[src/rtl/dmem_dump_reader_pkg.sv]
// Shared data-memory geometry and dump-engine FSM encodings.
package dmem_dump_reader_pkg;

  localparam int DMEM_ADDR_W = 5;
  localparam int DMEM_DATA_W = 8;
  localparam int DMEM_DEPTH  = 32;

  typedef enum logic [2:0] {
    ST_IDLE = 3'd0,
    ST_READ = 3'd1,
    ST_HOLD = 3'd2,
    ST_CSUM = 3'd3,
    ST_DONE = 3'd4
  } dump_state_e;

endpackage

[src/rtl/dmem_dump_reader_if.sv]
// Control, data-memory read port and byte-stream signals of the dump engine.
// master = dump engine, slave = CPU/memory/consumer side.
interface dmem_dump_reader_if #(
  parameter int ADDR_W = 5,
  parameter int DATA_W = 8
);
  logic              Start;
  logic [ADDR_W-1:0] Start_Addr;
  logic [ADDR_W:0]   Count;
  logic              Busy;
  logic              Done;
  logic [ADDR_W-1:0] Mem_Addr;
  logic [DATA_W-1:0] Mem_Data;
  logic [DATA_W-1:0] Out_Data;
  logic              Out_Valid;
  logic              Out_Ready;
  logic              Out_Last;

  modport master (
    input  Start, Start_Addr, Count, Mem_Data, Out_Ready,
    output Busy, Done, Mem_Addr, Out_Data, Out_Valid, Out_Last
  );

  modport slave (
    output Start, Start_Addr, Count, Mem_Data, Out_Ready,
    input  Busy, Done, Mem_Addr, Out_Data, Out_Valid, Out_Last
  );
endinterface

[src/rtl/dmem_dump_reader_checksum.sv]
// Mod-2^W byte accumulator for the dump checksum; clear has priority over add.
module dump_checksum #(
  parameter int W = 8
) (
  input  logic         Clk,
  input  logic         Reset,
  input  logic         clr,
  input  logic         add_en,
  input  logic [W-1:0] add_dat,
  output logic [W-1:0] sum
);

  logic [W-1:0] sum_q, sum_d;

  always_comb begin
    sum_d = sum_q;
    if (clr) begin
      sum_d = '0;
    end else if (add_en) begin
      sum_d = sum_q + add_dat;
    end
  end

  always_ff @(posedge Clk or negedge Reset) begin
    if (!Reset) begin
      sum_q <= '0;
    end else begin
      sum_q <= sum_d;
    end
  end

  assign sum = sum_q;

endmodule

[src/rtl/dmem_dump_reader.sv]
// Walks a wrapping data-memory range and streams bytes over valid/ready, one byte per 2 cycles.
// First byte valid two edges after Start is driven; DUMP_CHECKSUM_EN appends a two's-complement checksum byte.
module dmem_dump_reader
  import dmem_dump_reader_pkg::*;
#(
  parameter int ADDR_W = DMEM_ADDR_W,
  parameter int DATA_W = DMEM_DATA_W
) (
  input  logic                Clk,
  input  logic                Reset,
  dmem_dump_reader_if.master  bus
);

  localparam logic [ADDR_W:0] REM_ONE = {{ADDR_W{1'b0}}, 1'b1};

  dump_state_e       state_q, state_d;
  logic [ADDR_W-1:0] addr_q, addr_d;
  logic [ADDR_W:0]   rem_q, rem_d;
  logic [DATA_W-1:0] out_data_q, out_data_d;
  logic              out_valid_q, out_valid_d;
  logic              out_last_q, out_last_d;
  logic              done_q, done_d;
  logic              busy_q, busy_d;
  logic              handshake;

  assign handshake = out_valid_q && bus.Out_Ready;

`ifdef DUMP_CHECKSUM_EN
  logic [DATA_W-1:0] csum_sum;

  // Bytes are accumulated as they are captured, so the sum is complete by the last HOLD.
  dump_checksum #(.W(DATA_W)) u_csum (
    .Clk     (Clk),
    .Reset   (Reset),
    .clr     (state_q == ST_IDLE && bus.Start),
    .add_en  (state_q == ST_READ),
    .add_dat (bus.Mem_Data),
    .sum     (csum_sum)
  );
`endif

  always_comb begin
    state_d     = state_q;
    addr_d      = addr_q;
    rem_d       = rem_q;
    out_data_d  = out_data_q;
    out_valid_d = out_valid_q;
    out_last_d  = out_last_q;
    done_d      = 1'b0;

    case (state_q)
      ST_IDLE: begin
        if (bus.Start) begin
          if (bus.Count != '0) begin
            state_d = ST_READ;
            addr_d  = bus.Start_Addr;
            rem_d   = bus.Count;
          end else begin
            state_d = ST_DONE;
            done_d  = 1'b1;
          end
        end
      end
      ST_READ: begin
        state_d     = ST_HOLD;
        out_data_d  = bus.Mem_Data;
        out_valid_d = 1'b1;
`ifdef DUMP_CHECKSUM_EN
        out_last_d  = 1'b0;
`else
        out_last_d  = (rem_q == REM_ONE);
`endif
      end
      ST_HOLD: begin
        if (handshake) begin
          if (rem_q != REM_ONE) begin
            state_d     = ST_READ;
            rem_d       = rem_q - 1'b1;
            addr_d      = addr_q + 1'b1;
            out_valid_d = 1'b0;
            out_last_d  = 1'b0;
          end else begin
`ifdef DUMP_CHECKSUM_EN
            // Valid stays high straight into the checksum byte.
            state_d    = ST_CSUM;
            out_data_d = ~csum_sum + 1'b1;
            out_last_d = 1'b1;
`else
            state_d     = ST_DONE;
            out_valid_d = 1'b0;
            out_last_d  = 1'b0;
            done_d      = 1'b1;
`endif
          end
        end
      end
`ifdef DUMP_CHECKSUM_EN
      ST_CSUM: begin
        if (handshake) begin
          state_d     = ST_DONE;
          out_valid_d = 1'b0;
          out_last_d  = 1'b0;
          done_d      = 1'b1;
        end
      end
`endif
      ST_DONE: begin
        state_d = ST_IDLE;
      end
      default: begin
        state_d     = ST_IDLE;
        out_valid_d = 1'b0;
        out_last_d  = 1'b0;
      end
    endcase

    busy_d = (state_d != ST_IDLE);
  end

  always_ff @(posedge Clk or negedge Reset) begin
    if (!Reset) begin
      state_q     <= ST_IDLE;
      addr_q      <= '0;
      rem_q       <= '0;
      out_data_q  <= '0;
      out_valid_q <= 1'b0;
      out_last_q  <= 1'b0;
      done_q      <= 1'b0;
      busy_q      <= 1'b0;
    end else begin
      state_q     <= state_d;
      addr_q      <= addr_d;
      rem_q       <= rem_d;
      out_data_q  <= out_data_d;
      out_valid_q <= out_valid_d;
      out_last_q  <= out_last_d;
      done_q      <= done_d;
      busy_q      <= busy_d;
    end
  end

  assign bus.Mem_Addr  = addr_q;
  assign bus.Out_Data  = out_data_q;
  assign bus.Out_Valid = out_valid_q;
  assign bus.Out_Last  = out_last_q;
  assign bus.Done      = done_q;
  assign bus.Busy      = busy_q;

endmodule

[src/flat_wrapper.sv]
// flat-port wrapper written by rule: the top's interface ports become plain ports
module dmem_dump_reader_flat import dmem_dump_reader_pkg::*;
#(
  parameter int ADDR_W = DMEM_ADDR_W,
  parameter int DATA_W = DMEM_DATA_W
)
  (Clk, Reset, bus_Start, bus_Start_Addr, bus_Count, bus_Mem_Data, bus_Out_Ready, bus_Busy, bus_Done, bus_Mem_Addr, bus_Out_Data, bus_Out_Valid, bus_Out_Last);
  dmem_dump_reader_if #(.ADDR_W(ADDR_W), .DATA_W(DATA_W)) bus_i ();
  input  logic Clk;
  input  logic Reset;
  input wire logic [$bits(bus_i.Start)-1:0] bus_Start;
  input wire logic [$bits(bus_i.Start_Addr)-1:0] bus_Start_Addr;
  input wire logic [$bits(bus_i.Count)-1:0] bus_Count;
  input wire logic [$bits(bus_i.Mem_Data)-1:0] bus_Mem_Data;
  input wire logic [$bits(bus_i.Out_Ready)-1:0] bus_Out_Ready;
  output wire logic [$bits(bus_i.Busy)-1:0] bus_Busy;
  output wire logic [$bits(bus_i.Done)-1:0] bus_Done;
  output wire logic [$bits(bus_i.Mem_Addr)-1:0] bus_Mem_Addr;
  output wire logic [$bits(bus_i.Out_Data)-1:0] bus_Out_Data;
  output wire logic [$bits(bus_i.Out_Valid)-1:0] bus_Out_Valid;
  output wire logic [$bits(bus_i.Out_Last)-1:0] bus_Out_Last;
  assign bus_i.Start = bus_Start;
  assign bus_i.Start_Addr = bus_Start_Addr;
  assign bus_i.Count = bus_Count;
  assign bus_i.Mem_Data = bus_Mem_Data;
  assign bus_i.Out_Ready = bus_Out_Ready;
  assign bus_Busy = bus_i.Busy;
  assign bus_Done = bus_i.Done;
  assign bus_Mem_Addr = bus_i.Mem_Addr;
  assign bus_Out_Data = bus_i.Out_Data;
  assign bus_Out_Valid = bus_i.Out_Valid;
  assign bus_Out_Last = bus_i.Out_Last;
  dmem_dump_reader #(.ADDR_W(ADDR_W), .DATA_W(DATA_W)) u_core (.Clk(Clk), .Reset(Reset), .bus(bus_i));
endmodule
[config.mk]
export PLATFORM = asap7
export DESIGN_NAME = dmem_dump_reader_flat
export DESIGN_NICKNAME = d
export VERILOG_FILES = /design/src/rtl/dmem_dump_reader_pkg.sv /design/src/rtl/dmem_dump_reader_if.sv /design/src/rtl/dmem_dump_reader_checksum.sv /design/src/rtl/dmem_dump_reader.sv /design/src/flat_wrapper.sv
export SDC_FILE = /design/constraint.sdc
export NUM_CORES = 1
export LEC_CHECK = 0
export BUFFER_PORTS_ARGS = -buffer_cell BUFx2_ASAP7_75t_R
export CAP_MARGIN = 20
export CORE_MARGIN = 1.5
export CORE_UTILIZATION = 25
export CORNER = WC
export DETAILED_ROUTE_END_ITERATION = 8
export PLACE_DENSITY = 0.47
export SYNTH_ARGS = -nofsm -noshare
export SYNTH_HDL_FRONTEND = slang
export SYNTH_SLANG_ARGS = --single-unit
[constraint.sdc]
# times in ps, capacitances in fF
create_clock -name Clk -period 425 [get_ports Clk]
set_input_delay 127.5 -clock Clk [delete_from_list [all_inputs] [get_ports Clk]]
set_output_delay 127.5 -clock Clk [all_outputs]
set_load 2 [all_outputs]
[asap7_excerpts/config.mk]
# Excerpt of asap7/config.mk
# The design's config.mk overrides what is set with ?=.
export DONT_USE_CELLS          = *x1p*_ASAP7* *xp*_ASAP7*
export DONT_USE_CELLS          += SDF* ICG*
export IO_PLACER_H             ?= M4
export IO_PLACER_V             ?= M5
export MIN_ROUTING_LAYER       ?= M2
export MIN_CLK_ROUTING_LAYER   ?= M4
export MAX_ROUTING_LAYER       ?= M7
[asap7_excerpts/tech.lef]
# Excerpt of asap7/lef/asap7_tech_1x_201209.lef
LAYER M2
  TYPE ROUTING ;
  DIRECTION HORIZONTAL ;
  WIDTH 0.018 ;
  PITCH 0.045 0.036 ;
END M2
LAYER M3
  TYPE ROUTING ;
  DIRECTION VERTICAL ;
  PITCH 0.036 ;
  WIDTH 0.018 ;
END M3
LAYER M4
  TYPE ROUTING ;
  DIRECTION HORIZONTAL ;
  PITCH 0.048 ;
  WIDTH 0.024 ;
END M4
LAYER M5
  TYPE ROUTING ;
  DIRECTION VERTICAL ;
  PITCH 0.048 ;
  WIDTH 0.024 ;
END M5
LAYER M6
  TYPE ROUTING ;
  DIRECTION HORIZONTAL ;
  PITCH 0.064 ;
  WIDTH 0.032 ;
END M6
LAYER M7
  TYPE ROUTING ;
  DIRECTION VERTICAL ;
  PITCH 0.064 ;
  WIDTH 0.032 ;
  TYPE ROUTING ;
  DIRECTION VERTICAL ;
END M7
# Excerpt of asap7/lef/asap7sc7p5t_28_R_1x_220121a.lef
SITE asap7sc7p5t
  CLASS CORE ;
  SIZE 0.054 BY 0.270 ;
END asap7sc7p5t
[asap7_excerpts/setRC.tcl]
# Excerpt of asap7/setRC.tcl
# kohm/um and fF/um, for estimates until the routed wires are extracted.
set_layer_rc -layer M2 -resistance 4.62311E-02 -capacitance 1.84542E-01
set_layer_rc -layer M3 -resistance 3.63251E-02 -capacitance 1.53955E-01
set_layer_rc -layer M4 -resistance 2.03083E-02 -capacitance 1.89434E-01
set_layer_rc -layer M5 -resistance 1.93005E-02 -capacitance 1.71593E-01
set_layer_rc -layer M6 -resistance 1.18619E-02 -capacitance 1.76146E-01
set_layer_rc -layer M7 -resistance 1.25311E-02 -capacitance 1.47030E-01
set_wire_rc -signal -resistance 3.23151E-02 -capacitance 1.73323E-01
set_wire_rc -clock -resistance 5.13971E-02 -capacitance 1.44549E-01
[asap7_excerpts/cells.lib]
/* An excerpt, not the whole library; the values are those that the flow read. It holds, for a
   selection of cell families, the type with the most instances after synthesis (run 1). Some cells
   of the worst setup path after synthesis (run 1) are included. Delay tables are given for some
   arcs of that path, cut to the rows and columns near its slews and loads. Of an arc's conditions,
   only those that set its delay on the path are kept. Units and nominal conditions, the same in
   each file, are given once. Everything else is left out. */
/* asap7/lib/NLDM/asap7sc7p5t_AO_RVT_SS_nldm_211120.lib.gz */
library (asap7sc7p5t_AO_RVT_SS_nldm_211120) {
  delay_model : table_lookup;
  capacitive_load_unit (1,ff);
  leakage_power_unit : "1pW";
  time_unit : "1ps";
  voltage_unit : "1V";
  input_threshold_pct_fall : 50;
  input_threshold_pct_rise : 50;
  nom_temperature : 100;
  nom_voltage : 0.63;
  output_threshold_pct_fall : 50;
  output_threshold_pct_rise : 50;
  slew_lower_threshold_pct_fall : 10;
  slew_lower_threshold_pct_rise : 10;
  slew_upper_threshold_pct_fall : 90;
  slew_upper_threshold_pct_rise : 90;
  operating_conditions (PVT_0P63V_100C) {
    process : 1;
    temperature : 100;
    voltage : 0.63;
  }
  lu_table_template (delay_template_7x7_x1) {
    variable_1 : input_net_transition;
    variable_2 : total_output_net_capacitance;
  }
  cell (AO21x1_ASAP7_75t_R) {
    area : 0.08748;
    leakage_power () {
      value : 1595.57;
    }
    pin (Y) {
      direction : output;
      function : "(A1 * A2) + (B)";
    }
    pin (A1) {
      direction : input;
      capacitance : 0.514506;
      rise_capacitance : 0.514506;
      fall_capacitance : 0.50706;
    }
    pin (A2) {
      direction : input;
      capacitance : 0.528252;
      rise_capacitance : 0.528014;
      fall_capacitance : 0.528252;
    }
    pin (B) {
      direction : input;
      capacitance : 0.529141;
      rise_capacitance : 0.525341;
      fall_capacitance : 0.529141;
    }
  }
  cell (AOI22x1_ASAP7_75t_R) {
    area : 0.1458;
    pin (Y) {
      direction : output;
      function : "(!A1 * !B1) + (!A1 * !B2) + (!A2 * !B1) + (!A2 * !B2)";
      timing () {
        related_pin : "B1";
        timing_sense : negative_unate;
        timing_type : combinational;
        when : "(!A1 * A2 * B2)";
        cell_rise (delay_template_7x7_x1) {
          index_1 ("20, 40, 80");
          index_2 ("2.88, 5.76, 11.52");
          values ( \
            "35.9567, 54.2671, 90.6963", \
            "41.0859, 59.3682, 95.9309", \
            "50.3458, 69.6549, 106.224" \
          );
        }
      }
    }
    pin (A1) {
      direction : input;
      capacitance : 0.987656;
      rise_capacitance : 0.987656;
      fall_capacitance : 0.974567;
    }
    pin (A2) {
      direction : input;
      capacitance : 1.12209;
      rise_capacitance : 1.12209;
      fall_capacitance : 1.12164;
    }
    pin (B1) {
      direction : input;
      capacitance : 0.901128;
      rise_capacitance : 0.901128;
      fall_capacitance : 0.89825;
    }
    pin (B2) {
      direction : input;
      capacitance : 1.03835;
      rise_capacitance : 1.02874;
      fall_capacitance : 1.03835;
    }
  }
}
/* asap7/lib/NLDM/asap7sc7p5t_INVBUF_RVT_SS_nldm_220122.lib.gz */
library (asap7sc7p5t_INVBUF_RVT_SS_nldm_211120) {
  lu_table_template (delay_template_7x7_x1) {
    variable_1 : input_net_transition;
    variable_2 : total_output_net_capacitance;
  }
  cell (BUFx12f_ASAP7_75t_R) {
    area : 0.26244;
    pin (Y) {
      direction : output;
      function : "A";
      timing () {
        related_pin : "A";
        timing_sense : positive_unate;
        timing_type : combinational;
        cell_fall (delay_template_7x7_x1) {
          index_1 ("10, 20, 40");
          index_2 ("5.76, 11.52");
          values ( \
            "25.4986, 28.969", \
            "29.0593, 32.5401", \
            "35.9052, 39.4659" \
          );
        }
      }
    }
    pin (A) {
      direction : input;
      capacitance : 2.17579;
      rise_capacitance : 2.17579;
      fall_capacitance : 2.17482;
    }
  }
  cell (INVx1_ASAP7_75t_R) {
    area : 0.04374;
    leakage_power () {
      value : 707.158;
    }
    pin (Y) {
      direction : output;
      function : "!A";
    }
    pin (A) {
      direction : input;
      capacitance : 0.578766;
      rise_capacitance : 0.578766;
      fall_capacitance : 0.578112;
    }
  }
  cell (INVx4_ASAP7_75t_R) {
    area : 0.08748;
    pin (Y) {
      direction : output;
      function : "!A";
      timing () {
        related_pin : "A";
        timing_sense : negative_unate;
        timing_type : combinational;
        cell_fall (delay_template_7x7_x1) {
          index_1 ("80, 160");
          index_2 ("2.88, 5.76, 11.52");
          values ( \
            "23.169, 31.2518, 43.417", \
            "31.1597, 42.3885, 59.3723" \
          );
        }
      }
    }
    pin (A) {
      direction : input;
      capacitance : 2.17094;
      rise_capacitance : 2.17094;
      fall_capacitance : 2.16903;
    }
  }
}
/* asap7/lib/NLDM/asap7sc7p5t_OA_RVT_SS_nldm_211120.lib.gz */
library (asap7sc7p5t_OA_RVT_SS_nldm_211120) {
  lu_table_template (delay_template_7x7_x1) {
    variable_1 : input_net_transition;
    variable_2 : total_output_net_capacitance;
  }
  cell (OA21x2_ASAP7_75t_R) {
    area : 0.10206;
    pin (Y) {
      direction : output;
      function : "(A1 * B) + (A2 * B)";
      timing () {
        related_pin : "B";
        timing_sense : positive_unate;
        timing_type : combinational;
        when : "(A1 * !A2)";
        cell_fall (delay_template_7x7_x1) {
          index_1 ("10, 20");
          index_2 ("1.44, 2.88");
          values ( \
            "26.643, 31.1295", \
            "30.3804, 34.8714" \
          );
        }
      }
    }
    pin (A1) {
      direction : input;
      capacitance : 0.513005;
      rise_capacitance : 0.508331;
      fall_capacitance : 0.513005;
    }
    pin (A2) {
      direction : input;
      capacitance : 0.542924;
      rise_capacitance : 0.542924;
      fall_capacitance : 0.542145;
    }
    pin (B) {
      direction : input;
      capacitance : 0.531608;
      rise_capacitance : 0.531608;
      fall_capacitance : 0.525547;
    }
  }
  cell (OAI22x1_ASAP7_75t_R) {
    area : 0.1458;
    pin (Y) {
      direction : output;
      function : "(!A1 * !A2) + (!B1 * !B2)";
      timing () {
        related_pin : "A2";
        timing_sense : negative_unate;
        timing_type : combinational;
        when : "(!A1 * B1 * !B2)";
        cell_rise (delay_template_7x7_x1) {
          index_1 ("10, 20");
          index_2 ("0.72, 1.44");
          values ( \
            "16.8173, 21.7724", \
            "19.7373, 24.5954" \
          );
        }
      }
    }
    pin (A1) {
      direction : input;
      capacitance : 0.986373;
      rise_capacitance : 0.978498;
      fall_capacitance : 0.986373;
    }
    pin (A2) {
      direction : input;
      capacitance : 1.12479;
      rise_capacitance : 1.12479;
      fall_capacitance : 1.12278;
    }
    pin (B1) {
      direction : input;
      capacitance : 0.900174;
      rise_capacitance : 0.900174;
      fall_capacitance : 0.897666;
    }
    pin (B2) {
      direction : input;
      capacitance : 1.03847;
      rise_capacitance : 1.03847;
      fall_capacitance : 1.02743;
    }
  }
}
/* asap7/lib/NLDM/asap7sc7p5t_SEQ_RVT_SS_nldm_220123.lib */
library (asap7sc7p5t_SEQ_RVT_SS_nldm_220123) {
  cell (DFFASRHQNx1_ASAP7_75t_R) {
    area : 0.37908;
    leakage_power () {
      value : 4004.39;
    }
    pin (QN) {
      direction : output;
      function : "IQN";
    }
    pin (CLK) {
      direction : input;
      capacitance : 0.433982;
      rise_capacitance : 0.433982;
      fall_capacitance : 0.433396;
    }
    pin (D) {
      direction : input;
      capacitance : 0.527811;
      rise_capacitance : 0.527811;
      fall_capacitance : 0.521693;
    }
    pin (RESETN) {
      direction : input;
      capacitance : 0.704025;
      rise_capacitance : 0.704025;
      fall_capacitance : 0.701066;
    }
    pin (SETN) {
      direction : input;
      capacitance : 1.02641;
      rise_capacitance : 1.02641;
      fall_capacitance : 1.0259;
    }
    ff (IQN,IQNN) {
      clear : "!SETN";
      clocked_on : "CLK";
      next_state : "!D";
      preset : "!RESETN";
    }
  }
}
/* asap7/lib/NLDM/asap7sc7p5t_SIMPLE_RVT_SS_nldm_211120.lib.gz */
library (asap7sc7p5t_SIMPLE_RVT_SS_nldm_211120) {
  lu_table_template (delay_template_7x7_x1) {
    variable_1 : input_net_transition;
    variable_2 : total_output_net_capacitance;
  }
  cell (NOR2x1_ASAP7_75t_R) {
    area : 0.08748;
    leakage_power () {
      value : 1352.53;
    }
    pin (Y) {
      direction : output;
      function : "(!A * !B)";
    }
    pin (A) {
      direction : input;
      capacitance : 0.940205;
      rise_capacitance : 0.913092;
      fall_capacitance : 0.940205;
    }
    pin (B) {
      direction : input;
      capacitance : 0.955654;
      rise_capacitance : 0.955654;
      fall_capacitance : 0.953931;
    }
  }
  cell (OR3x1_ASAP7_75t_R) {
    area : 0.08748;
    leakage_power () {
      value : 1201.74;
    }
    pin (Y) {
      direction : output;
      function : "(A) + (B) + (C)";
    }
    pin (A) {
      direction : input;
      capacitance : 0.549179;
      rise_capacitance : 0.549179;
      fall_capacitance : 0.548439;
    }
    pin (B) {
      direction : input;
      capacitance : 0.510903;
      rise_capacitance : 0.504309;
      fall_capacitance : 0.510903;
    }
    pin (C) {
      direction : input;
      capacitance : 0.511424;
      rise_capacitance : 0.50249;
      fall_capacitance : 0.511424;
    }
  }
  cell (OR4x1_ASAP7_75t_R) {
    area : 0.10206;
    pin (Y) {
      direction : output;
      function : "(A) + (B) + (C) + (D)";
      timing () {
        related_pin : "D";
        timing_sense : positive_unate;
        timing_type : combinational;
        cell_fall (delay_template_7x7_x1) {
          index_1 ("5, 10, 20");
          index_2 ("0.72, 1.44");
          values ( \
            "56.8821, 63.1783", \
            "57.9101, 64.2198", \
            "59.705, 66.0229" \
          );
        }
      }
    }
    pin (A) {
      direction : input;
      capacitance : 0.553988;
      rise_capacitance : 0.553988;
      fall_capacitance : 0.55117;
    }
    pin (B) {
      direction : input;
      capacitance : 0.50988;
      rise_capacitance : 0.503481;
      fall_capacitance : 0.50988;
    }
    pin (C) {
      direction : input;
      capacitance : 0.505853;
      rise_capacitance : 0.497947;
      fall_capacitance : 0.505853;
    }
    pin (D) {
      direction : input;
      capacitance : 0.524946;
      rise_capacitance : 0.515291;
      fall_capacitance : 0.524946;
    }
  }
}
; Cells and area after synthesis (run 1), for the excerpt's cell types
[synth_cells_by_type]
columns = cell, n, area_um2
row1 = DFFASRHQNx1, 25, 9.477
row2 = INVx1, 22, 0.962
row3 = AO21x1, 18, 1.575
row4 = NOR2x1, 7, 0.612
row5 = OR3x1, 7, 0.612
row6 = AOI22x1, 6, 0.875
row7 = OA21x2, 4, 0.408
row8 = OAI22x1, 3, 0.437
row9 = OR4x1, 2, 0.204
row10 = BUFx12f, 1, 0.262
row11 = INVx4, 1, 0.087
row12 = types not in the excerpt (17), 47, 4.651
row13 = all cells, 143, 20.164

; Cell delays on the worst setup path before layout (run 1)
; No wires, ideal clock.
[synth_path_start]
kind = input-to-reg
port_arrival_ps = 127.5
[synth_path_arcs]
columns = cell, pins, edges, input_slew_ps, load_fF, cell_delay_ps, t_out_ps
row1 = OR4x1, D to Y, fall to fall, 0.0, 0.51, 54.0, 181.5
row2 = OR3x1, C to Y, fall to fall, 20.2, 1.48, 52.1, 233.6
row3 = AOI22x1, B1 to Y, fall to rise, 26.5, 7.36, 66.1, 299.7
row4 = INVx4, A to Y, rise to fall, 118.1, 4.42, 32.1, 331.8
row5 = BUFx12f, A to Y, fall to fall, 35.9, 8.62, 36.3, 368.0
row6 = OA21x2, B to Y, fall to fall, 15.9, 1.12, 27.8, 395.9
row7 = OAI22x1, A2 to Y, fall to rise, 16.3, 0.53, 17.3, 413.2
[synth_capture]
arrival_time_ps = 413.2
t_required_ps = 382.7
setup_slack_ps = -30.5

==> run_results.csv, run 1 <==
group,metric,value,unit
worst_setup_path,crit_path_max_incr_delay,106,ps
synthesis,yosysUniqueCellTypes,28,
layout,fillers,419,
synthesis,syn_avg_cell_area,0.141,um2
worst_setup_path,crit_required,471,ps
worst_setup_path,worstPathArrival,460,ps
drt,drc,0,
placed_design,gp_congestion,0.518,
timing,worst-slew-pin-transition,170,ps
floorplanning,start_util,0.260,
layout,drive_gt1_frac,0.392,
floorplanning,die_w,12.0,um
layout,num_antenna_cells,0,
worst_setup_path,cp-start-kind,"register",
worst_setup_path,endpoint_kind,"register",
flow_run,cap_violations,0,
placed_design,hpwl,364,um
clock_network,cts_hold_buf,0,
placed_design,portBuffers,39,
drt,wl,452,um
layout,postLayoutCoreUtil,0.354,
pwr,p_leak,255,nW
clock_network,clockRootBuffer,"BUFx2",
drt,initialDrtViolationCount,91,
pwr,p_switching,0.000125,W
pwr,vdd_ir_drop_max,0.00230,V
pwr,combinationalPowerShare,0.570,
worst_setup_path,rrSetupSlack,11,ps
synthesis,yosysWarnings,1,
drt,detail-route-antenna-nets,0,
synthesis,post-synth-top-area-fraction,0.470,
grt,grt_pass1_vias,1450,
drt,wl_m2,209,um
floorplanning,core,77.4,um2
timing,clock.fmax,2.42,GHz
clock_network,clk_pin_slew,72,ps
worst_setup_path,worst-setup-path-type,"reg -> reg",
pwr,p_clk_frac,0.078,
timing,setup_viol,0,
pwr,switching_share,0.402,
synthesis,netlist_area,20.2,um2
grt,overflow,0,
drt,dr.pass1.iters,2,
floorplanning,die_h,12.0,um
drt,dr_wl_m4,37,um
timing,slew_headroom,0.469,
floorplanning,io_pins,40,
timing,fin_skew,9.48,ps
grt,grt_pass1_wl,737,um
synthesis,synth_cells,143,
layout,area_growth,35.9,%
synthesis,synth_seq_cells,25,
hold_path,timing.hold.worst.class,"in -> async",
drt,wl_per_cell,1.55,um
pwr,p_int,0.000186,W
worst_setup_path,path_common_cell,"AOI22x1",
pwr,p_per_area,11400,mW/mm2
timing,rsz0062_at_grt,"false",
drt,vias,1545,
worst_setup_path,path_cells,"BUFx2, AND5x1, AOI22x1, BUFx3, BUFx6f, AO21x1, AOI22x1",
drt,via_per_inst,5.31,
timing,post-route-period-util,0.973,
worst_setup_path,cpMaxStageDelayCell,"DFFASRHQNx1",
drt,wl_m3,193,um
timing,finalHoldViolCount,0,
timing,fin_hold_ws,65.5,ps
floorplanning,row_count,32,
clock_network,clk-insertion-delay-late,77,ps
layout,nNetsFinal,251,
grt,grtUsageTotal,0.0386,
synthesis,synthTopCellsByArea,"DFFASRHQNx1 47%, AO21x1 7.8%, INVx1 4.8%",
pwr,power_frac_seq,0.352,
synthesis,ys_seq_area_frac,0.470,
pwr,power,0.000311,W
floorplanning,dieArea,144,um2
timing,slew_viol_final,0,
clock_network,cts_max_level,1,
grt,grt_max_degree,26,
clock_network,clkSinkCount,25,
clock_network,tritoncts,"built",
worst_setup_path,cp_max_fo,5,
synthesis,synth_area_leader_cell,"DFFASRHQNx1",
clock_network,cts.path.max_buffers,2,
clock_network,numCtsBuffers,3,
run_status,status,"completed",
timing,period_minus_slack,414,ps
metal layers:
metal  GRT usage  part of all wire  vias up
M1             -                 -      626
M2        0.0980              0.46      849
M3        0.0655              0.43       58
M4        0.0176             0.082       12
M5       0.00861             0.027        0
M6             0                 0        0
M7             0                 0        -
registers in the layout (all words and copies together) (netlist names):
signal / count
u_core.bus.Busy: 1
u_core.bus.Done: 1
u_core.bus.Mem_Addr: 5
u_core.bus.Out_Data: 8
u_core.bus.Out_Last: 1
u_core.bus.Out_Valid: 1
u_core.rem_q: 6
u_core.state_q: 2
cells by family after synthesis:
kind of cell           after synthesis  share of synthesized area
AO/OA/AOI/OAI                       46                      0.251
buffers and inverters               33                      0.104
flip-flops                          25                      0.470
other                                1                    0.00217
AND/OR/NAND/NOR                     38                      0.173
power groups by stage:
stage          Clock [W]  Combinational [W]  Sequential (W)
6_report       0.0000242           0.000177        0.000110
5_1_grt        0.0000270           0.000188        0.000112
4_1_cts        0.0000259           0.000179        0.000110
3_5_place_dp           0           0.000179        0.000112
3_3_place_gp           0           0.000179        0.000111
2_1_floorplan          0           0.000132        0.000110
final timing paths:
kind	from	depth (start not counted)	endpoint
min	Reset	1	u_core.bus.Out_Data[1]$_DFFE_PN0P_
max in group asynchronous	Reset	1	u_core.rem_q[0]$_DFFE_PN0P_
min in group Clk	bus_Mem_Data[0]	2	u_core.bus.Out_Data[0]$_DFFE_PN0P_
min reg2reg	u_core.rem_q[3]$_DFFE_PN0P_	1	u_core.rem_q[3]$_DFFE_PN0P_
max	u_core.bus.Done$_DFF_PN0_	7	u_core.bus.Mem_Addr[3]$_DFFE_PN0P_
max reg2reg	u_core.bus.Done$_DFF_PN0_	7	u_core.bus.Mem_Addr[3]$_DFFE_PN0P_
what timing repair did:
item	CTS	global route
setup buffers	1	1
endpoints found under the setup margin	1	3
resized for setup	0	1
cell usage after synthesis (all sizes together):
| cell type | instances |
|---|---|
| OAI22 | 3 |
| NOR2 | 7 |
| AND4 | 2 |
| DFFASRHQN | 25 |
| INV | 24 |
| AND2 | 6 |
| AO21 | 19 |
| OR3 | 7 |
| AND3 | 6 |
| BUF | 9 |
| OR4 | 2 |
| TIEHI | 1 |
| OA22 | 1 |
| OR2 | 4 |
| OAI21 | 5 |
| NAND3 | 1 |
| NAND2 | 2 |
| AND5 | 1 |
| AOI22 | 6 |
| AO32 | 3 |
| OA21 | 4 |
| AOI21 | 3 |
| OA211 | 2 |
per-stage QoR:
step	TNS (ps)	cells	cell area [um2]	setup WS, ps
final	0	291	27.4	11.3
after global placement	-130	285	26.9	-15.5
after CTS	0	290	27.3	7.11
after global routing	0	291	27.4	0.181
after floorplan	-86.3	167	21.2	-28.7
after detailed placement	-180	285	26.9	-21.4
area by class of cell:
type | instances | area, um2 | share of cell area
sequential | 25 | 9.48 | 0.346
multi-input combinational | 84 | 8.54 | 0.312
timing repair buffer | 65 | 5.00 | 0.183
tap | 64 | 1.87 | 0.0681
inverter | 24 | 1.11 | 0.0404
tie | 25 | 1.09 | 0.0399
clock buffer | 3 | 0.219 | 0.00798
clock inverter | 1 | 0.0875 | 0.00319
placed cells by master, fill, tap and decap left out, types with 4 or more instances in the layout:
| cell | n |
|---|---|
| AND3x1 | 6 |
| BUFx2 | 62 |
| OR3x1 | 7 |
| INVx1 | 22 |
| AND2x2 | 6 |
| OR2x2 | 4 |
| AOI22x1 | 6 |
| OA21x2 | 4 |
| OAI21x1 | 5 |
| TIEHIx1 | 25 |
| DFFASRHQNx1 | 25 |
| NOR2x1 | 7 |
| AO21x1 | 18 |
critical path, delay by kind of cell (launching register included):
family / cells / cell delay, ps
compound gates: 3 / 90
flops: 1 / 106
simple gates: 1 / 69
buf+inv: 3 / 116
(Power assumes the default switching activity.)
==> run 2, diff against run 1 <==
--- a/config.mk
+++ b/config.mk
@@ -11,7 +11,7 @@
 export CORE_UTILIZATION = 25
 export CORNER = WC
 export DETAILED_ROUTE_END_ITERATION = 8
-export PLACE_DENSITY = 0.47
+export PLACE_DENSITY = 0.45
 export SYNTH_ARGS = -nofsm -noshare
 export SYNTH_HDL_FRONTEND = slang
 export SYNTH_SLANG_ARGS = --single-unit
==> constraint.sdc (replaced) <==
# times in ps, capacitances in fF
create_clock -name Clk -period 430 [get_ports Clk]
set_input_delay 129 -clock Clk [delete_from_list [all_inputs] [get_ports Clk]]
set_output_delay 129 -clock Clk [all_outputs]
set_load 2 [all_outputs]
==> run 2 against run 1 <==
Net effect:
- register-to-register slack improved by 21 ps
- non-clock buffer count is 9 lower
- global-route usage is essentially flat
- die area stayed put
- sequential power is essentially flat
- critical path depth shrank 4
- clock skew shrank 1.1 ps
==> run_results.csv, run 2 (same netlist as run 1, synthesis figures left out) <==
group,metric,value,unit
worst_setup_path,path_common_cell,"BUFx2",
timing,clock.fmax,2.45,GHz
floorplanning,die_h,12.0,um
layout,final_cell_mix,"55 x BUFx2, 25 x DFFASRHQNx1, 25 x TIEHIx1, 22 x INVx1, 18 x AO21x1",
grt,grt_pass1_vias,1428,
drt,detail-route-antenna-nets,0,
layout,drive_gt1_frac,0.367,
pwr,p_int,0.000176,W
pwr,vdd_ir_drop_max,0.00244,V
timing,period_minus_slack,408,ps
layout,nNetsFinal,242,
floorplanning,start_util,0.260,
pwr,p_switching,0.000123,W
grt,grtUsageTotal,0.0391,
clock_network,cts.repair.resized,0,
drt,via_per_inst,5.52,
timing,slew_headroom,0.454,
placed_design,placed_cells,277,
hold_path,timing.hold.worst.class,"in -> reg",
layout,final_cells,282,
worst_setup_path,path_cells,"INVx1, BUFx2, BUFx2",
timing,slew_viol_final,0,
drt,dr_wl_m4,39,um
floorplanning,io_pins,40,
timing,post-route-period-util,0.949,
pwr,switching_share,0.411,
worst_setup_path,rrSetupSlack,33,ps
floorplanning,core,77.4,um2
floorplanning,row_count,32,
clock_network,cts.path.max_buffers,2,
drt,drc,0,
drt,wl_m2,213,um
clock_network,clockRootBuffer,"BUFx2",
worst_setup_path,cpMaxStageDelayCell,"DFFASRHQNx1",
layout,postLayoutCoreUtil,0.344,
layout,mostFrequentLayoutCell,"BUFx2",
layout,largest_register_ffs,8,
grt,grt_max_degree,26,
placed_design,portBuffers,39,
timing,setup_viol,0,
run_status,status,"completed",
drt,wl_m3,201,um
drt,wl,465,um
worst_setup_path,cp_max_fo,3,
layout,area_growth,32.2,%
worst_setup_path,r2r_cells,7,
placed_design,gp_congestion,0.528,
placed_design,hpwl,356,um
clock_network,clk-insertion-delay-late,78,ps
worst_setup_path,critPathLaunch,"u_core.bus.Done$_DFF_PN0_",
worst_setup_path,worst-setup-path-type,"reg -> out",
timing,finalSetupTns,0,ps
floorplanning,dieArea,144,um2
grt,grt_pass1_wl,741,um
drt,vias,1558,
worst_setup_path,timing.rr.end,"u_core.bus.Mem_Addr[1]$_DFFE_PN0P_",
timing,finalHoldViolCount,0,
pwr,p_per_area,11200,mW/mm2
flow_run,cap_violations,0,
drt,wl_per_cell,1.65,um
timing,rsz0062_at_grt,"false",
layout,num_antenna_cells,0,
pwr,p_leak,241,nW
pwr,power_frac_seq,0.373,
pwr,combinationalPowerShare,0.545,
worst_setup_path,endpoint_kind,"primary output",
layout,fillers,414,
worst_setup_path,crit_end,"bus_Done",
pwr,p_clk_frac,0.082,
worst_setup_path,worstPathArrival,279,ps
timing,worst-slew-pin-transition,175,ps
clock_network,clk_pin_slew,73,ps
worst_setup_path,crit_path_max_incr_delay,108,ps
worst_setup_path,crit_required,301,ps
clock_network,numCtsBuffers,3,
worst_setup_path,reg2reg_from,"u_core.state_q[1]$_DFF_PN0_",
drt,initialDrtViolationCount,81,
drt,dr.pass1.iters,4,
floorplanning,die_w,12.0,um
clock_network,tritoncts,"built",
timing,fin_skew,8.34,ps
clock_network,clkSinkCount,25,
grt,overflow,0,
clock_network,cts_max_level,1,
worst_setup_path,cp-start-kind,"register",
[run 2: power by group through the flow]
stage               Clock [W]  Combinational, W  Sequential [W]
CTS                 0.0000260          0.000164        0.000112
detailed placement          0          0.000164        0.000113
global placement            0          0.000164        0.000113
global route        0.0000274          0.000173        0.000113
floorplan                   0          0.000131        0.000109
finish              0.0000245          0.000163        0.000111
[run 2: layout make-up]
type | count | area (um2) | area share
clock buffers | 3 | 0.219 | 0.00821
clock inverters | 1 | 0.0875 | 0.00328
inverters | 24 | 1.11 | 0.0416
multi-input cells | 84 | 8.54 | 0.321
flip-flops and latches | 25 | 9.48 | 0.356
well taps | 64 | 1.87 | 0.0700
tie cells | 25 | 1.09 | 0.0410
repair buffers | 56 | 4.26 | 0.160
[run 2: stage by stage]
| step | total power [W] | setup WS, ps | instance area, um2 | hold slack [ps] |
|---|---|---|---|---|
| finish | 0.000299 | 22.1 | 26.7 | 67.9 |
| global route | 0.000314 | 9.00 | 26.7 | 59.4 |
| CTS | 0.000302 | 18.9 | 26.7 | 62.9 |
| detailed placement | 0.000277 | -18.7 | 26.3 | 89.2 |
| global placement | 0.000278 | -13.0 | 26.3 | 88.4 |
| floorplan | 0.000240 | -25.2 | 21.2 | 83.4 |
[run 2: how the worst min path moves through the flow]
stage	startpoint	endpoint	slack [ps]	depth (start not counted)
floorplan	u_core.rem_q[3]$_DFFE_PN0P_	u_core.rem_q[3]$_DFFE_PN0P_	83	1
global placement	u_core.rem_q[3]$_DFFE_PN0P_	u_core.rem_q[3]$_DFFE_PN0P_	88	1
detailed placement	u_core.rem_q[3]$_DFFE_PN0P_	u_core.rem_q[3]$_DFFE_PN0P_	89	1
CTS	bus_Mem_Data[3]	u_core.bus.Out_Data[3]$_DFFE_PN0P_	63	2
global route	bus_Mem_Data[2]	u_core.bus.Out_Data[2]$_DFFE_PN0P_	59	2
finish	bus_Mem_Data[5]	u_core.bus.Out_Data[5]$_DFFE_PN0P_	68	2
[run 2: repair_timing]
action | in CTS | in global routing
endpoints found under the hold margin | 0 | 0
hold buffers | 0 | 0
endpoints found under the setup margin | 1 | 0
setup buffers | 1 | 0
[run 2: layer usage]
metal | share of wire | up-vias | GRT usage
M7 | 0 | - | 0
M6 | 0 | 0 | 0
M5 | 0.024 | 0 | 0.00806
M4 | 0.084 | 14 | 0.0184
M3 | 0.43 | 70 | 0.0670
M2 | 0.46 | 866 | 0.0987
M1 | - | 608 | -
[run 2: worst max-delay path, delay by kind of cell (launching register included)]
kind	cells	cell delay, ps
flip-flops	1	108
buffers and inverters	3	94
==> run 3, diff against run 2 <==
--- a/config.mk
+++ b/config.mk
@@ -10,6 +10,7 @@
 export CORE_MARGIN = 1.5
 export CORE_UTILIZATION = 25
 export CORNER = WC
+export CTS_BUF_LIST = BUFx4_ASAP7_75t_R BUFx8_ASAP7_75t_R
 export DETAILED_ROUTE_END_ITERATION = 8
 export PLACE_DENSITY = 0.45
 export SYNTH_ARGS = -nofsm -noshare
==> run 3 against run 2 <==
Net effect:
- clock skew shrank 3.5 ps
- critical path depth did not move
- die area did not move
- clock-buffer cell count is the same
- setup slack better by 5.6 ps
- fmax increased by 1.4%
- power rose by 1.7%
- register-to-register slack better by 7 ps
==> run_results.csv, run 3 (same netlist as run 1, synthesis figures left out) <==
group,metric,value,unit
layout,mostFrequentLayoutCell,"BUFx2",
worst_setup_path,endpoint_kind,"primary output",
worst_setup_path,cp_max_fo,3,
placed_design,place_area,26.3,um2
clock_network,clkSinkCount,25,
timing,worst-slew-pin-transition,176,ps
worst_setup_path,r2r_cells,7,
worst_setup_path,crit_path_max_incr_delay,101,ps
drt,dr_wl_m4,36,um
hold_path,timing.hold.worst.class,"in -> async",
clock_network,cts.path.max_buffers,2,
grt,overflow,0,
drt,wl_per_cell,1.66,um
layout,nNetsFinal,242,
floorplanning,die_w,12.0,um
worst_setup_path,reg2reg_from,"u_core.state_q[1]$_DFF_PN0_",
placed_design,place_ws,-18.7,ps
layout,final_cell_mix,"52 x BUFx2, 25 x DFFASRHQNx1, 25 x TIEHIx1, 22 x INVx1, 18 x AO21x1",
timing,setup_viol,0,
clock_network,cts_max_level,1,
worst_setup_path,cpMaxStageDelayCell,"DFFASRHQNx1",
pwr,vdd_ir_drop_max,0.00226,V
grt,grt_pass1_vias,1434,
timing,slew_headroom,0.451,
timing,post-route-period-util,0.935,
grt,grt_pass1_wl,742,um
drt,wl_m2,215,um
worst_setup_path,path_common_cell,"BUFx2",
placed_design,gp_congestion,0.528,
floorplanning,core,77.4,um2
drt,dr.pass1.iters,4,
clock_network,clockRootBuffer,"BUFx4",
worst_setup_path,worst-setup-path-type,"reg -> out",
layout,drive_gt1_frac,0.367,
layout,largest_register_ffs,8,
clock_network,numCtsBuffers,3,
timing,setup_slack,27.8,ps
floorplanning,row_count,32,
worst_setup_path,cp-start-kind,"register",
clock_network,clk-insertion-delay-late,79,ps
timing,finalHoldViolCount,0,
worst_setup_path,timing.rr.end,"u_core.bus.Mem_Addr[1]$_DFFE_PN0P_",
grt,grtUsageTotal,0.0391,
floorplanning,io_pins,40,
timing,finalSetupTns,0,ps
clock_network,tritoncts,"built",
drt,initialDrtViolationCount,71,
grt,grt_max_degree,26,
timing,slew_viol_final,0,
drt,detail-route-antenna-nets,0,
layout,area_growth,32.6,%
floorplanning,dieArea,144,um2
placed_design,hpwl,356,um
floorplanning,start_util,0.260,
flow_run,cap_violations,0,
run_status,status,"completed",
clock_network,clk_pin_slew,44,ps
worst_setup_path,path_cells,"INVx1, BUFx2, BUFx2",
pwr,power,0.000304,W
placed_design,portBuffers,39,
timing,rsz0062_at_grt,"false",
drt,vias,1558,
layout,num_antenna_cells,0,
floorplanning,die_h,12.0,um
layout,final_area,26.7,um2
drt,wl,468,um
pwr,p_leak,243,nW
layout,fillers,416,
timing,fin_skew,4.87,ps
drt,wl_m3,206,um
worst_setup_path,worstPathArrival,273,ps
pwr,p_per_area,11400,mW/mm2
drt,drc,0,
worst_setup_path,crit_required,301,ps
timing,period_minus_slack,402,ps
worst_setup_path,rrSetupSlack,39,ps
timing,clock.fmax,2.49,GHz
drt,via_per_inst,5.52,
run 3: final cells by class:
type / instances / area, um2 / area share
Clock buffer: 3 / 0.306 / 0.0115
Multi-Input combinational cell: 84 / 8.54 / 0.320
Clock inverter: 1 / 0.0875 / 0.00327
Sequential cell: 25 / 9.48 / 0.354
Inverter: 24 / 1.11 / 0.0414
Timing Repair Buffer: 56 / 4.26 / 0.159
Tie cell: 25 / 1.09 / 0.0409
Tap cell: 64 / 1.87 / 0.0698
run 3: metrics by stage:
step,cells,hold WS [ps],util
4_1_cts,282,72.2,0.345
3_3_place_gp,277,88.4,0.339
3_5_place_dp,277,89.2,0.339
6_report,282,72.0,0.345
2_1_floorplan,167,83.4,-
5_1_grt,282,70.2,0.345
run 3: critical path, delay by kind of cell (launching register included):
family                 cells  cell delay, ps
buffers and inverters      3              94
DFF                        1             101
run 3: worst max-delay path by stage:
stage | from | to | slack, ps | depth (start not counted)
3_3_place_gp | bus_Count[1] | u_core.bus.Mem_Addr[0]$_DFFE_PN0P_ | -13 | 7
2_1_floorplan | bus_Count[1] | u_core.rem_q[3]$_DFFE_PN0P_ | -25 | 7
3_5_place_dp | bus_Count[1] | u_core.bus.Mem_Addr[0]$_DFFE_PN0P_ | -19 | 7
5_1_grt | u_core.bus.Done$_DFF_PN0_ | bus_Done | 19 | 3
6_report | u_core.bus.Done$_DFF_PN0_ | bus_Done | 28 | 3
4_1_cts | u_core.bus.Done$_DFF_PN0_ | bus_Done | 26 | 3
run 3: power breakdown:
group / internal (W) / total (W) / switching [W]
logic: 0.0000801 / 0.000163 / 0.0000830
registers: 0.0000889 / 0.000111 / 0.0000225
clock network: 0.0000109 / 0.0000290 / 0.0000181
total: 0.000180 / 0.000304 / 0.000124
run 3: metal layers:
layer,GRT usage,part of all wire,vias up
M1,-,-,608
M2,0.0989,0.46,873
M3,0.0672,0.44,65
M4,0.0184,0.077,12
M5,0.00722,0.021,0
M6,0,0,0
M7,0,0,-
run 3: what timing repair did:
action / 4_1_cts / 5_1_grt
setup buffers: 1 / 0
hold endpoints to repair: 0 / 0
gates resized for setup: 0 / 0
hold buffers: 0 / 0
setup endpoints to repair: 1 / 0
